<file path="src/rtl/multi_timer.sv">
// Multi-channel periodic timer: each channel counts up to (top << prescaler) and
// raises a sticky interrupt on match. One-shot mode is built only with MULTI_TIMER_ONESHOT_EN.
module multi_timer #(
  parameter int NumChannels    = 4,
  parameter int TopWidth       = 16,
  parameter int PrescalerWidth = 4,
  parameter int CounterWidth   = 32,
  localparam int ChW           = (NumChannels > 1) ? $clog2(NumChannels) : 1
) (
  input  logic                      clk,
  input  logic                      reset,
  input  logic                      cfg_we,
  input  logic [ChW-1:0]            cfg_ch,
  input  logic                      cfg_en,
  input  logic                      cfg_oneshot,
  input  logic [TopWidth-1:0]       cfg_top,
  input  logic [PrescalerWidth-1:0] cfg_prescaler,
  input  logic [NumChannels-1:0]    interrupt_clear,
  output logic [NumChannels-1:0]    interrupt_set,
  output logic                      irq_any,
  output logic [NumChannels-1:0]    overrun,
  output logic [NumChannels-1:0]    active,
  input  logic [ChW-1:0]            rd_ch,
  output logic [CounterWidth-1:0]   rd_count
);

  logic [CounterWidth-1:0] cnt_arr [NumChannels];
  logic [NumChannels-1:0]  irq_q;
  logic [NumChannels-1:0]  ovr_q;
  logic [NumChannels-1:0]  act_q;

  for (genvar i = 0; i < NumChannels; i++) begin : g_ch
    logic [TopWidth-1:0]       top_q;
    logic [PrescalerWidth-1:0] pre_q;
    logic [CounterWidth-1:0]   cnt_q;
    logic [CounterWidth-1:0]   match;
    logic                      act_r;
    logic                      irq_r;
    logic                      ovr_r;
    logic                      wr_hit;
    logic                      hit;
`ifdef MULTI_TIMER_ONESHOT_EN
    logic                      oneshot_q;
`endif

    // Out-of-range cfg_ch never equals a valid channel index, so such writes fall through.
    assign wr_hit = cfg_we && (cfg_ch == ChW'(i));
    assign match  = CounterWidth'(top_q) << pre_q;
    assign hit    = act_r && (cnt_q == match);

    always_ff @(posedge clk or negedge reset) begin
      if (!reset) begin
        top_q <= '0;
        pre_q <= '0;
`ifdef MULTI_TIMER_ONESHOT_EN
        oneshot_q <= 1'b0;
`endif
      end else if (wr_hit) begin
        top_q <= cfg_top;
        pre_q <= cfg_prescaler;
`ifdef MULTI_TIMER_ONESHOT_EN
        oneshot_q <= cfg_oneshot;
`endif
      end
    end

    always_ff @(posedge clk or negedge reset) begin
      if (!reset) begin
        cnt_q <= '0;
        act_r <= 1'b0;
      end else if (wr_hit) begin
        cnt_q <= '0;
        act_r <= cfg_en;
      end else if (hit) begin
        cnt_q <= '0;
`ifdef MULTI_TIMER_ONESHOT_EN
        if (oneshot_q) act_r <= 1'b0;
`endif
      end else if (act_r) begin
        cnt_q <= cnt_q + CounterWidth'(1);
      end else begin
        cnt_q <= '0;
      end
    end

    // A match beats a same-cycle clear; a config write suppresses the match but still honours clear.
    always_ff @(posedge clk or negedge reset) begin
      if (!reset) begin
        irq_r <= 1'b0;
        ovr_r <= 1'b0;
      end else if (hit && !wr_hit) begin
        irq_r <= 1'b1;
        ovr_r <= irq_r | (ovr_r & ~interrupt_clear[i]);
      end else begin
        irq_r <= irq_r & ~interrupt_clear[i];
        ovr_r <= ovr_r & ~interrupt_clear[i];
      end
    end

    assign cnt_arr[i] = cnt_q;
    assign act_q[i]   = act_r;
    assign irq_q[i]   = irq_r;
    assign ovr_q[i]   = ovr_r;
  end

`ifndef MULTI_TIMER_ONESHOT_EN
  logic unused_cfg_oneshot;
  assign unused_cfg_oneshot = cfg_oneshot;
`endif

  assign interrupt_set = irq_q;
  assign overrun       = ovr_q;
  assign active        = act_q;
  assign irq_any       = |irq_q;

  always_comb begin
    rd_count = '0;
    for (int i = 0; i < NumChannels; i++) begin
      if (rd_ch == ChW'(i)) rd_count = cnt_arr[i];
    end
  end

endmodule

</file>
<file path="config.mk">
export PLATFORM = asap7
export DESIGN_NAME = multi_timer
export DESIGN_NICKNAME = d
export VERILOG_FILES = /design/src/rtl/multi_timer.sv
export SDC_FILE = /design/constraint.sdc
export NUM_CORES = 1
export LEC_CHECK = 0
export ABC_AREA = 1
export ABC_CLOCK_PERIOD_IN_PS = 455
export BUFFER_PORTS_ARGS = -buffer_cell BUFx2_ASAP7_75t_R
export CELL_PAD_IN_SITES_DETAIL_PLACEMENT = 1
export CELL_PAD_IN_SITES_GLOBAL_PLACEMENT = 1
export CORE_MARGIN = 1
export CORE_UTILIZATION = 30
export CORNER = TC
export DETAILED_ROUTE_END_ITERATION = 10
export PLACE_DENSITY = 0.54
export SLEW_MARGIN = 20
export SYNTH_ARGS = -nofsm -noshare
export SYNTH_HDL_FRONTEND = slang
export SYNTH_SLANG_ARGS = --single-unit
</file>
<file path="constraint.sdc">
# times in ps, capacitances in fF
create_clock -name clk -period 455 [get_ports clk]
set_input_delay 22.75 -clock clk [delete_from_list [all_inputs] [get_ports clk]]
set_output_delay 22.75 -clock clk [all_outputs]
set_load 2 [all_outputs]
</file>
# Word level (Yosys, flattened, before mapping)
# Cells that the tools add are included.
# W data, S select, Z words.
dict set report op_classes {
  n_addsub 4
  eq_ne 10
  n_shift 4
  mux 24
  bitwise 16
  reduce_logical 19
}
# op n
set ops {}
lappend ops {{$mux W32} 16}
lappend ops {{$add A32 B1 Y32 const B} 4}
lappend ops {{$eq A32 B32 Y1} 4}
lappend ops {{$shl A16 B4 Y32} 4}
lappend ops {{$logic_and A1 B1 Y1} 12}
lappend ops {{$and A1 B1 Y1} 8}
lappend ops {{$eq A2 B2 Y1 const B} 4}
lappend ops {{$mux W1} 8}
lappend ops {{$eq A2 B1 Y1 const B} 2}
lappend ops {{$logic_not A1 Y1} 4}
lappend ops {{$logic_not A2 Y1} 2}
lappend ops {{$not A1 Y1} 4}
lappend ops {{$or A1 B1 Y1} 4}
lappend ops {{$reduce_or A4 Y1} 1}
dict set report word_totals {
  ff_bits 220
  in_bits 33
  out_inout_bits 45
  elab_cells 101
}

# Depth between registers and ports, before layout
# Gate-level depths: netlist (run 1).
dict set report depth {
  word_depth 5
  mapped_depth 19
  depth_no_buf 16
}

# Worst setup path after synthesis (run 1)
# No wires, ideal clock.
dict set report synth_path {
  path_type {register to register}
  from {reg g_ch[0].pre_q[0]}
  to {reg g_ch[0].cnt_q[10]}
  setup_ps 19.9
  arrival_ps 398.6
  t_required_ps 435.1
  setup_slack_ps 36.5
  stages_incl_launch_ff 17
  path_buffers 3
  cell_sequence {DFFASRHQNx1 > BUFx12f > BUFx12f > NAND2x1 > AOI21x1 > OAI21x1 > NAND2x2 > NOR2x1 > XOR2x1 > NAND2x1 > NOR2x1 > NAND3x1 > NOR2x2 > NAND2x2 > NAND2x2 > BUFx12f > NOR2x2}
}
dict set report synth_via {
  elab_chain_len 5
}
# item line
set synth_rtl {}
lappend synth_rtl {{start, declared} 34} ;# logic [PrescalerWidth-1:0] pre_q;
lappend synth_rtl {{start signal, assigned} 60} ;# pre_q <= cfg_prescaler;
lappend synth_rtl {{$shl A16 B4 Y32} 48} ;# assign match = CounterWidth'(top_q) << pre_q;
lappend synth_rtl {{$eq A32 B32 Y1} 49} ;# assign hit = act_r && (cnt_q == match);
lappend synth_rtl {{$logic_and A1 B1 Y1} 49}
lappend synth_rtl {{$mux W32} 74} ;# end else if (hit) begin
lappend synth_rtl {{$mux W32} 71} ;# end else if (wr_hit) begin
lappend synth_rtl {{end signal, assigned} 80} ;# cnt_q <= cnt_q + CounterWidth'(1);
lappend synth_rtl {{end, declared} 35} ;# logic [CounterWidth-1:0] cnt_q;
# Every way passes these cells.
# A chain may end at the register's enable or synchronous reset.

# Worst setup path after layout (run 1)
dict set report layout_path {
  from {reg g_ch[1].pre_q[0]}
  to {reg g_ch[1].cnt_q[8]}
}
dict set report layout_via {
  elab_chain_len 5
}
# item line
set layout_rtl {}
lappend layout_rtl {{start, declared} 34}
lappend layout_rtl {{start signal, assigned} 60}
lappend layout_rtl {{$shl A16 B4 Y32} 48}
lappend layout_rtl {{$eq A32 B32 Y1} 49}
lappend layout_rtl {{$logic_and A1 B1 Y1} 49}
lappend layout_rtl {{$mux W32} 74}
lappend layout_rtl {{$mux W32} 71}
lappend layout_rtl {{end signal, assigned} 80}
lappend layout_rtl {{end, declared} 35}
# Every way passes these cells.

==> out/results.ini, run 1 <==
[worst_setup_path]
critPathBufInv=4
worstSetupEndpointType=flip-flop
crit_path_max_incr_delay_ps=76
critPathKind=flip-flop to flip-flop
critical_path_arrival_ps=529
critPathSlowestCell=DFFASRHQNx1
crit_fanout=7
critPathLaunchType=flip-flop
crit_top_cell=NOR2x1
cpLargestDelayFamily=simple AND/OR/NAND/NOR gates
path_cells=BUFx12 -> BUFx3 -> NOR2x1 -> INVx1 -> AOI21x1 -> OAI21x1 -> AOI21x1 -> NOR2x1 -> XOR2x2 -> NAND2x1 -> NOR2x1 -> NAND2x1 -> NOR2x2 -> NAND2x2 -> NAND2x2 -> BUFx6f -> NOR2x2
cp.required_ps=527

[logic_synthesis]
syn_area_um2=332
synthAdderAreaFrac_pct=0
ys_seq_area_share_pct=25.1
syn_inst=2672
yosys.area_share.simple_pct=31.5
synth_comb_area_leader=simple AND/OR/NAND/NOR gates
synth_compound_area_share_pct=27.5
yosysUniqueCellTypes=41
synth-main-ff-cell=DFFASRHQNx1
synth_seq_cells=220
synth_xor_area_share_pct=7.28
ys_async_sr_fraction_pct=100
synth-warning-count=1
syn-mean-instance-area_um2=0.124

[global_route]
grt_usage_pct=10.0
grt_max_degree=72
grt_pass1_vias=22911
grt-ovfl-total=0
grt_first_pass_wirelength_um=15000

[placement]
io_buffers=76
dp_hpwl_um=8300
place_congestion=0.620

[power]
peakVddDrop_mv=2.69
leakagePower_nw=272
p_per_area_nw_per_um2=6560

[sta]
hold_ws_ps=6.80
final_hold_viol_count=0
setup_ws_ps=-1.84
finalSetupViolCount=4
tightestPinTransition_ps=201
finalCritPeriodShare_pct=100
timing.fmax_ghz=2.19
slew_violations=0
final.setup_skew_ps=10.9
timing.slew.headroom_pct=37.2
min_period_ps=457
rsz0062_at_grt=true

[route]
routed_wl_um=10500
drc_errors=0
wl_per_cell_um=3.15
firstDrtPassIters=4
ant_nets=0
viasPerCell=7.50
first_iter_violations=414
wl_m4_um=443
vias=25109
drt-m2-wl_um=4250
route.m3.wl_um=5630

[cts]
cts_made_buffers=17
cts_root_buf=BUFx8
cts_tree=done
clk_pin_slew_ps=17
clock_sinks=220
htreeDepth=1
clockBufferDepth=3
clkLatencyLatePin_ps=93

[cells_and_area]
multiInputGateArea_um2=221
final_nets=3066
final_layout_size_suffix_gt1_share_pct=22.4
area_delta_synth_final_pct=10.9
final_core_util_pct=33.7
n_antenna_cell=0
n_fill_cell=6375
regArea_um2=83.4

[run]
cap_viol_max_count=0

[floorplanning]
die_area_um2=1240
die_x_um=35.3
die_h_um=35.3
core_area_um2=1090
io_pins=78
start_util_pct=30.3
rows=122

[hold_path]
hold_path.class=input pin to flip-flop

[status]
violations=negative setup slack
outcome=complete, but fails checks

==> synth_stat cells, types with 13 or more instances <==
master	count	area, µm²
NOR2x1	356	31.1
NAND2x1	309	27.0
OAI21x1	298	34.8
INVx1	265	11.6
AOI21x1	253	29.5
DFFASRHQNx1	220	83.4
AO21x1	152	13.3
XOR2x2	138	22.1
BUFx2	91	6.63
AND3x1	90	7.87
NOR2x2	72	10.5
NAND3x1	65	10.4
AND2x2	46	4.02
OA21x2	34	3.47
OR3x1	34	2.97
BUFx3	31	2.71
AO22x1	28	3.67
NOR3x1	25	4.01
OA22x2	22	3.21
AND4x1	14	1.43
BUFx12f	14	3.67
NAND2x2	14	2.04
BUFx6f	13	1.90
==> timing repair <==
action / in CTS / in global routing
endpoints found under the setup margin: 24 / 110
hold endpoints to repair: 153 / 1
pin swaps: 0 / 31
setup buffers: 0 / 38
hold buffers: 69 / 1
gates cloned: 0 / 3
==> cell type report <==
cell class / instances / area share [%]
repair buffers: 280 / 7.09
clock inverters: 9 / 0.313
multi-input cells: 2015 / 59.9
repair inverters: 1 / 0.0158
flip-flops and latches: 220 / 22.7
tie cells: 220 / 2.61
inverters: 278 / 3.56
clock buffers: 19 / 1.44
well taps: 306 / 2.42
==> routing by layer <==
layer	part of all wire (%)	track usage (%)
M5	2.1	1.47
M4	4.2	0.925
M7	0	0
M2	40	23.1
M3	53	22.6
M6	0	0
==> power by group <==
group | internal [mW] | total (mW) | switching, mW
Sequential | 0.427 | 0.492 | 0.0647
Combinational | 0.513 | 1.42 | 0.906
Clock | 0.257 | 0.504 | 0.247
Total | 1.20 | 2.42 | 1.22
==> cells by family (layout without fill, tap and decap cells) <==
| family | Yosys count | count (layout) |
|---|---|---|
| buf+inv | 436 | 587 |
| other cells | 1 | 220 |
| xor+xnor | 150 | 150 |
| simple gates | 1055 | 1055 |
| compound gates | 810 | 810 |
| flops | 220 | 220 |
==> worst register-to-register path, stage delays in order, from the launching register on <==
cell and delay, ps:
DFFASRHQNx1 76, BUFx12 43, BUFx3 23, NOR2x1 20
INVx1 16, AOI21x1 16, OAI21x1 18, AOI21x1 26
NOR2x1 20, XOR2x2 29, NAND2x1 14, NOR2x1 14
NAND2x1 21, NOR2x2 17, NAND2x2 17, NAND2x2 19
BUFx6f 32, NOR2x2 17
==> flip-flops by register name, indices dropped and copies added, names as in the netlist <==
signal and count:
g_ch.top_q 64, g_ch.cnt_q 128, g_ch.pre_q 16, g_ch.act_r 4, g_ch.ovr_r 4, g_ch.irq_r 4
==> metrics by stage <==
step	setup slack [ps]	power (mW)	instance area, µm²	setup TNS [ps]	instances
global placement	3.63	1.86	351	0	3209
finish	-1.84	2.42	368	-4.68	3348
global route	-13.8	2.52	368	-279	3348
CTS	0.273	2.39	363	0	3306
floorplan	36.5	1.69	342	0	2891
detailed placement	-0.158	1.87	351	-0.158	3209
==> cell usage in the layout (no fill, tap or decap), drive strengths merged, types with 90 or more instances in the layout <==
cell,Yosys,final
DFFASRHQN,220,220
OAI21,298,298
AND3,90,90
XOR2,146,146
INV,278,286
AO21,152,152
AOI21,253,253
BUF,158,299
NOR2,428,428
TIEHI,1,220
NAND2,323,323
==> final timing paths <==
| kind | to | slack [ps] | from | cells after the start |
|---|---|---|---|---|
| max | g_ch[1].cnt_q[8] | -2 | g_ch[1].pre_q[0] | 17 |
| min | g_ch[0].top_q[1] | 7 | cfg_top[1] | 4 |
| max reg2reg | g_ch[1].cnt_q[8] | -2 | g_ch[1].pre_q[0] | 17 |
| min reg2reg | g_ch[0].ovr_r | 62 | g_ch[0].irq_r | 1 |
| max in group asynchronous | g_ch[2].ovr_r | 361 | reset | 6 |
| min in group asynchronous | g_ch[0].ovr_r | 17 | reset | 6 |
Power figures use the tool's default switching activity.
==> inputs of run 2 (changes only) <==
- CORE_ASPECT_RATIO: default -> 0.8
- HOLD_SLACK_MARGIN: default -> 10.0
==> out/results.ini, run 2 (synthesis results as in run 1) <==
[worst_setup_path]
critPathLaunchType=flip-flop
critical_path_arrival_ps=527
r2r_end=g_ch[1].cnt_q[28]
critPathKind=flip-flop to flip-flop
cp.required_ps=525
worstReg2RegStart=g_ch[1].pre_q[0]
worstSetupEndpointType=flip-flop
reg2regPathDepth=18
crit_fanout=8
regToRegSetupSlack_ps=-2

[route]
wl_per_cell_um=3.16
vias=25694
viasPerCell=7.67
ant_nets=0
drc_errors=0
first_iter_violations=537
routed_wl_um=10600
firstDrtPassIters=4

[status]
outcome=complete, but fails checks
violations=negative setup slack

[hold_path]
hold_path.class=input pin to flip-flop
holdPathEnd=g_ch[3].top_q[7]
hold_depth=4
worstHoldStart=cfg_top[7]

[placement]
io_buffers=76
place_congestion=0.601
dp_hpwl_um=8420
pre_cts_ws_ps=-13.6

[cells_and_area]
area_delta_synth_final_pct=12.1
final_nets=3100
top_register=g_ch.cnt_q
largest_reg_flops=128
final_common_cell=NOR2x1
n_fill_cell=6421
final_layout_size_suffix_gt1_share_pct=23.8
layout_common_cells=NOR2x1, NAND2x1, OAI21x1
n_antenna_cell=0
largestRegisters=g_ch.cnt_q: 128 flops, g_ch.top_q: 64 flops, g_ch.pre_q: 16 flops

[cts]
clkLatencyLatePin_ps=90
clockBufferDepth=3
cts_made_buffers=16
clock_sinks=220
clk_pin_slew_ps=19
cts_root_buf=BUFx8
cts_tree=done
htreeDepth=1

[power]
finalPower_mw=2.48
p_per_area_nw_per_um2=6670
leakagePower_nw=277
peakVddDrop_mv=3.21

[run]
cap_viol_max_count=0

[sta]
tns_ps=-6.78
tightestPinTransition_ps=177
timing.slew.headroom_pct=44.6
min_period_ps=457
finalCritPeriodShare_pct=100
hold_ws_ps=13.9
timing.fmax_ghz=2.19
setup_ws_ps=-1.87
slew_violations=0
final_hold_viol_count=0
final.setup_skew_ps=10.4
finalSetupViolCount=8
rsz0062_at_grt=true

[floorplanning]
io_pins=78
die_x_um=39.2
core_area_um2=1090
die_area_um2=1240
die_h_um=31.8
start_util_pct=30.4
rows=109

[global_route]
grt_usage_pct=9.93
grt_first_pass_wirelength_um=14900
grt_pass1_vias=22462
grt-ovfl-total=0
grt_max_degree=93

==> run 2: repair_timing <==
item,in CTS,in global routing
hold buffers,86,0
gates cloned,2,3
setup buffers,9,44
pin swaps,2,57
hold endpoints to repair,297,0
gates resized for setup,4,57
setup endpoints to repair,55,103
==> run 2: how the worst max path moves through the flow <==
stage | from | to | slack, ps
after global routing | g_ch[1].pre_q[0] | g_ch[1].cnt_q[1] | -19
after floorplan | g_ch[0].pre_q[0] | g_ch[0].cnt_q[10] | 37
final | g_ch[1].pre_q[0] | g_ch[1].cnt_q[28] | -2
after CTS | g_ch[1].pre_q[0] | g_ch[1].cnt_q[1] | -2
after detailed placement | g_ch[2].pre_q[0] | g_ch[2].cnt_q[2] | -14
after global placement | g_ch[2].pre_q[0] | g_ch[2].cnt_q[2] | -7
==> run 2: report_power, final <==
part	internal (mW)	leakage (nW)	total [mW]	switching [mW]
Combinational	0.539	233	1.45	0.912
Clock	0.301	10.4	0.535	0.235
Sequential	0.427	33.5	0.496	0.0686
Total	1.27	277	2.48	1.21
==> run 2: per-layer routing <==
layer / track usage [%] / wire (µm)
M4: 2.24 / 772
M2: 26.4 / 4810
M7: 0 / 0
M6: 0 / 0
M3: 19.0 / 4900
M5: 0.727 / 101
==> run 2: area by class of cell <==
type	instances	area (µm²)	share of cell area (%)
inverter	278	13.0	3.50
clock buffer	25	6.47	1.74
clock inverter	3	0.583	0.157
tap	273	7.96	2.14
multi-input combinational	2015	221	59.5
sequential	220	83.4	22.4
timing repair inverter	1	0.0583	0.0157
timing repair buffer	315	29.6	7.95
tie	220	9.62	2.59
==> run 2: per-stage QoR <==
| stage | cells | utilization (%) | cell area (µm²) |
|---|---|---|---|
| CTS | 3303 | 33.4 | 365 |
| floorplan | 2891 | - | 342 |
| global route | 3350 | 34.0 | 372 |
| global placement | 3178 | 32.0 | 350 |
| finish | 3350 | 34.0 | 372 |
| detailed placement | 3178 | 32.0 | 350 |
==> run 2: worst max-delay path: stages (launching register included) <==
cell and delay (ps):
DFFASRHQNx1 71, BUFx6f 28, INVx11 8, BUFx12f 19, BUFx12f 20, NAND2x2 12
AOI21x1 20, AND2x2 30, OAI21x1 18, XOR2x1 28, INVx1 13, NAND2x1 16
NOR2x1 14, NAND3x1 22, NOR2x2 20, NAND2x2 19, NAND2x2 23, BUFx12f 32
NOR2x2 11
==> inputs of run 3 (changes only) <==
- CORE_UTILIZATION: 30 -> 51
- PLACE_DENSITY: 0.54 -> 0.82
==> out/results.ini, run 3 (synthesis results as in run 1) <==
[sta]
final_hold_viol_count=0
finalSetupViolCount=0
tns_ps=0
rsz0062_at_grt=true
slew_violations=0
timing.fmax_ghz=2.22
min_period_ps=451
setup_ws_ps=3.59
final.setup_skew_ps=9.81
finalCritPeriodShare_pct=99.2
hold_ws_ps=13.9
tightestPinTransition_ps=222
timing.slew.headroom_pct=30.6

[route]
firstDrtPassIters=6
ant_nets=0
viasPerCell=7.97
drc_errors=0
routed_wl_um=9350
wl_per_cell_um=2.89
vias=25817
first_iter_violations=540

[cts]
clockBufferDepth=3
clkLatencyLatePin_ps=89
cts_tree=done
htreeDepth=1
cts_made_buffers=16
clk_pin_slew_ps=16
cts_root_buf=BUFx8
clock_sinks=220

[run]
cap_viol_max_count=0

[worst_setup_path]
critPathLaunchType=flip-flop
crit_fanout=11
critPathKind=flip-flop to flip-flop
critical_path_arrival_ps=514
worstSetupEndpointType=flip-flop
cp.required_ps=517

[placement]
dp_hpwl_um=7240
pre_cts_ws_ps=-4.07
place_congestion=0.622
io_buffers=76
placed_area_um2=346
dp.cells=3085

[cells_and_area]
final_common_cell=NOR2x1
largestRegisters=g_ch.cnt_q: 128 flops, g_ch.top_q: 64 flops, g_ch.pre_q: 16 flops
final_core_util_pct=56.5
top_register=g_ch.cnt_q
fin_area_um2=364
final_layout_size_suffix_gt1_share_pct=22.2
layout_common_cells=NOR2x1, NAND2x1, OAI21x1
n_antenna_cell=0
area_delta_synth_final_pct=9.79
largest_reg_flops=128
instances_no_fill=3238
final_nets=3051

[floorplanning]
io_pins=78
core_area_um2=645
rows=84
die_h_um=24.8
start_util_pct=51.4
die_x_um=30.5
die_area_um2=758

[global_route]
grt_first_pass_wirelength_um=13600
grt-ovfl-total=0
grt_usage_pct=14.5
grt_max_degree=71
grt_pass1_vias=22903

[power]
power.switching_mw=1.19
swShare_pct=49.4
p_seq_share_pct=20.6
leakagePower_nw=269
clockPowerShare_pct=21.1
finalPower_mw=2.40
peakVddDrop_mv=2.94
comb_power_share_pct=58.3
p_per_area_nw_per_um2=6590
p_int_mw=1.21

[hold_path]
hold_path.class=input pin to flip-flop

[status]
outcome=completed

[run 3: final timing paths]
path | start | end | slack [ps] | depth (start not counted)
worst max register to register | g_ch[2].pre_q[0] | g_ch[2].cnt_q[5] | 4 | 16
min in group asynchronous | reset | g_ch[1].pre_q[1] | 20 | 6
worst max-delay path | g_ch[2].pre_q[0] | g_ch[2].cnt_q[5] | 4 | 16
max in group asynchronous | reset | g_ch[2].cnt_q[12] | 356 | 6
worst min register to register | g_ch[3].irq_r | g_ch[3].ovr_r | 65 | 1
worst min-delay path | cfg_top[10] | g_ch[3].top_q[10] | 14 | 4
[run 3: area by class of cell]
cell class	instances	area [µm²]
Tap cell	211	6.15
Clock inverter	4	0.365
Timing Repair inverter	1	0.0729
Fill cell	4748	281
Sequential cell	220	83.4
Timing Repair Buffer	266	25.0
Tie cell	220	9.62
Multi-Input combinational cell	2015	221
Inverter	278	13.1
Clock buffer	23	6.02
[run 3: worst max-delay path, stage by stage, from the launching register on]
cell and delay, ps:
DFFASRHQNx1 76, BUFx6f 31, INVx6 16, BUFx6f 23
NOR2x1 11, OAI21x1 26, AO21x1 30, NAND2x1 10
AO21x1 23, XOR2x2 34, NOR2x1 13, NAND2x1 16
NOR2x1 21, NAND2x2 23, NAND2x2 21, BUFx12f 29
NOR2x1 13
[run 3: power groups by stage]
| stage | registers (mW) | clock network (mW) | logic (mW) |
|---|---|---|---|
| floorplan | 0.486 | 0 | 1.21 |
| global placement | 0.502 | 0 | 1.31 |
| detailed placement | 0.502 | 0 | 1.32 |
| CTS | 0.494 | 0.507 | 1.35 |
| global route | 0.498 | 0.525 | 1.46 |
| finish | 0.495 | 0.506 | 1.40 |
[run 3: repair_timing]
item / in CTS / in global routing
endpoints found under the setup margin: 31 / 110
pin swaps: 1 / 14
endpoints found under the hold margin: 162 / 10
cloned: 1 / 4
setup buffers: 1 / 26
hold buffers: 90 / 4
[run 3: metal layers]
layer  global-route usage, %  wire, µm
M2                      35.8      3460
M3                      28.7      4460
M4                      3.41      1150
M5                      2.60       268
M6                         0         3
M7                         0         0
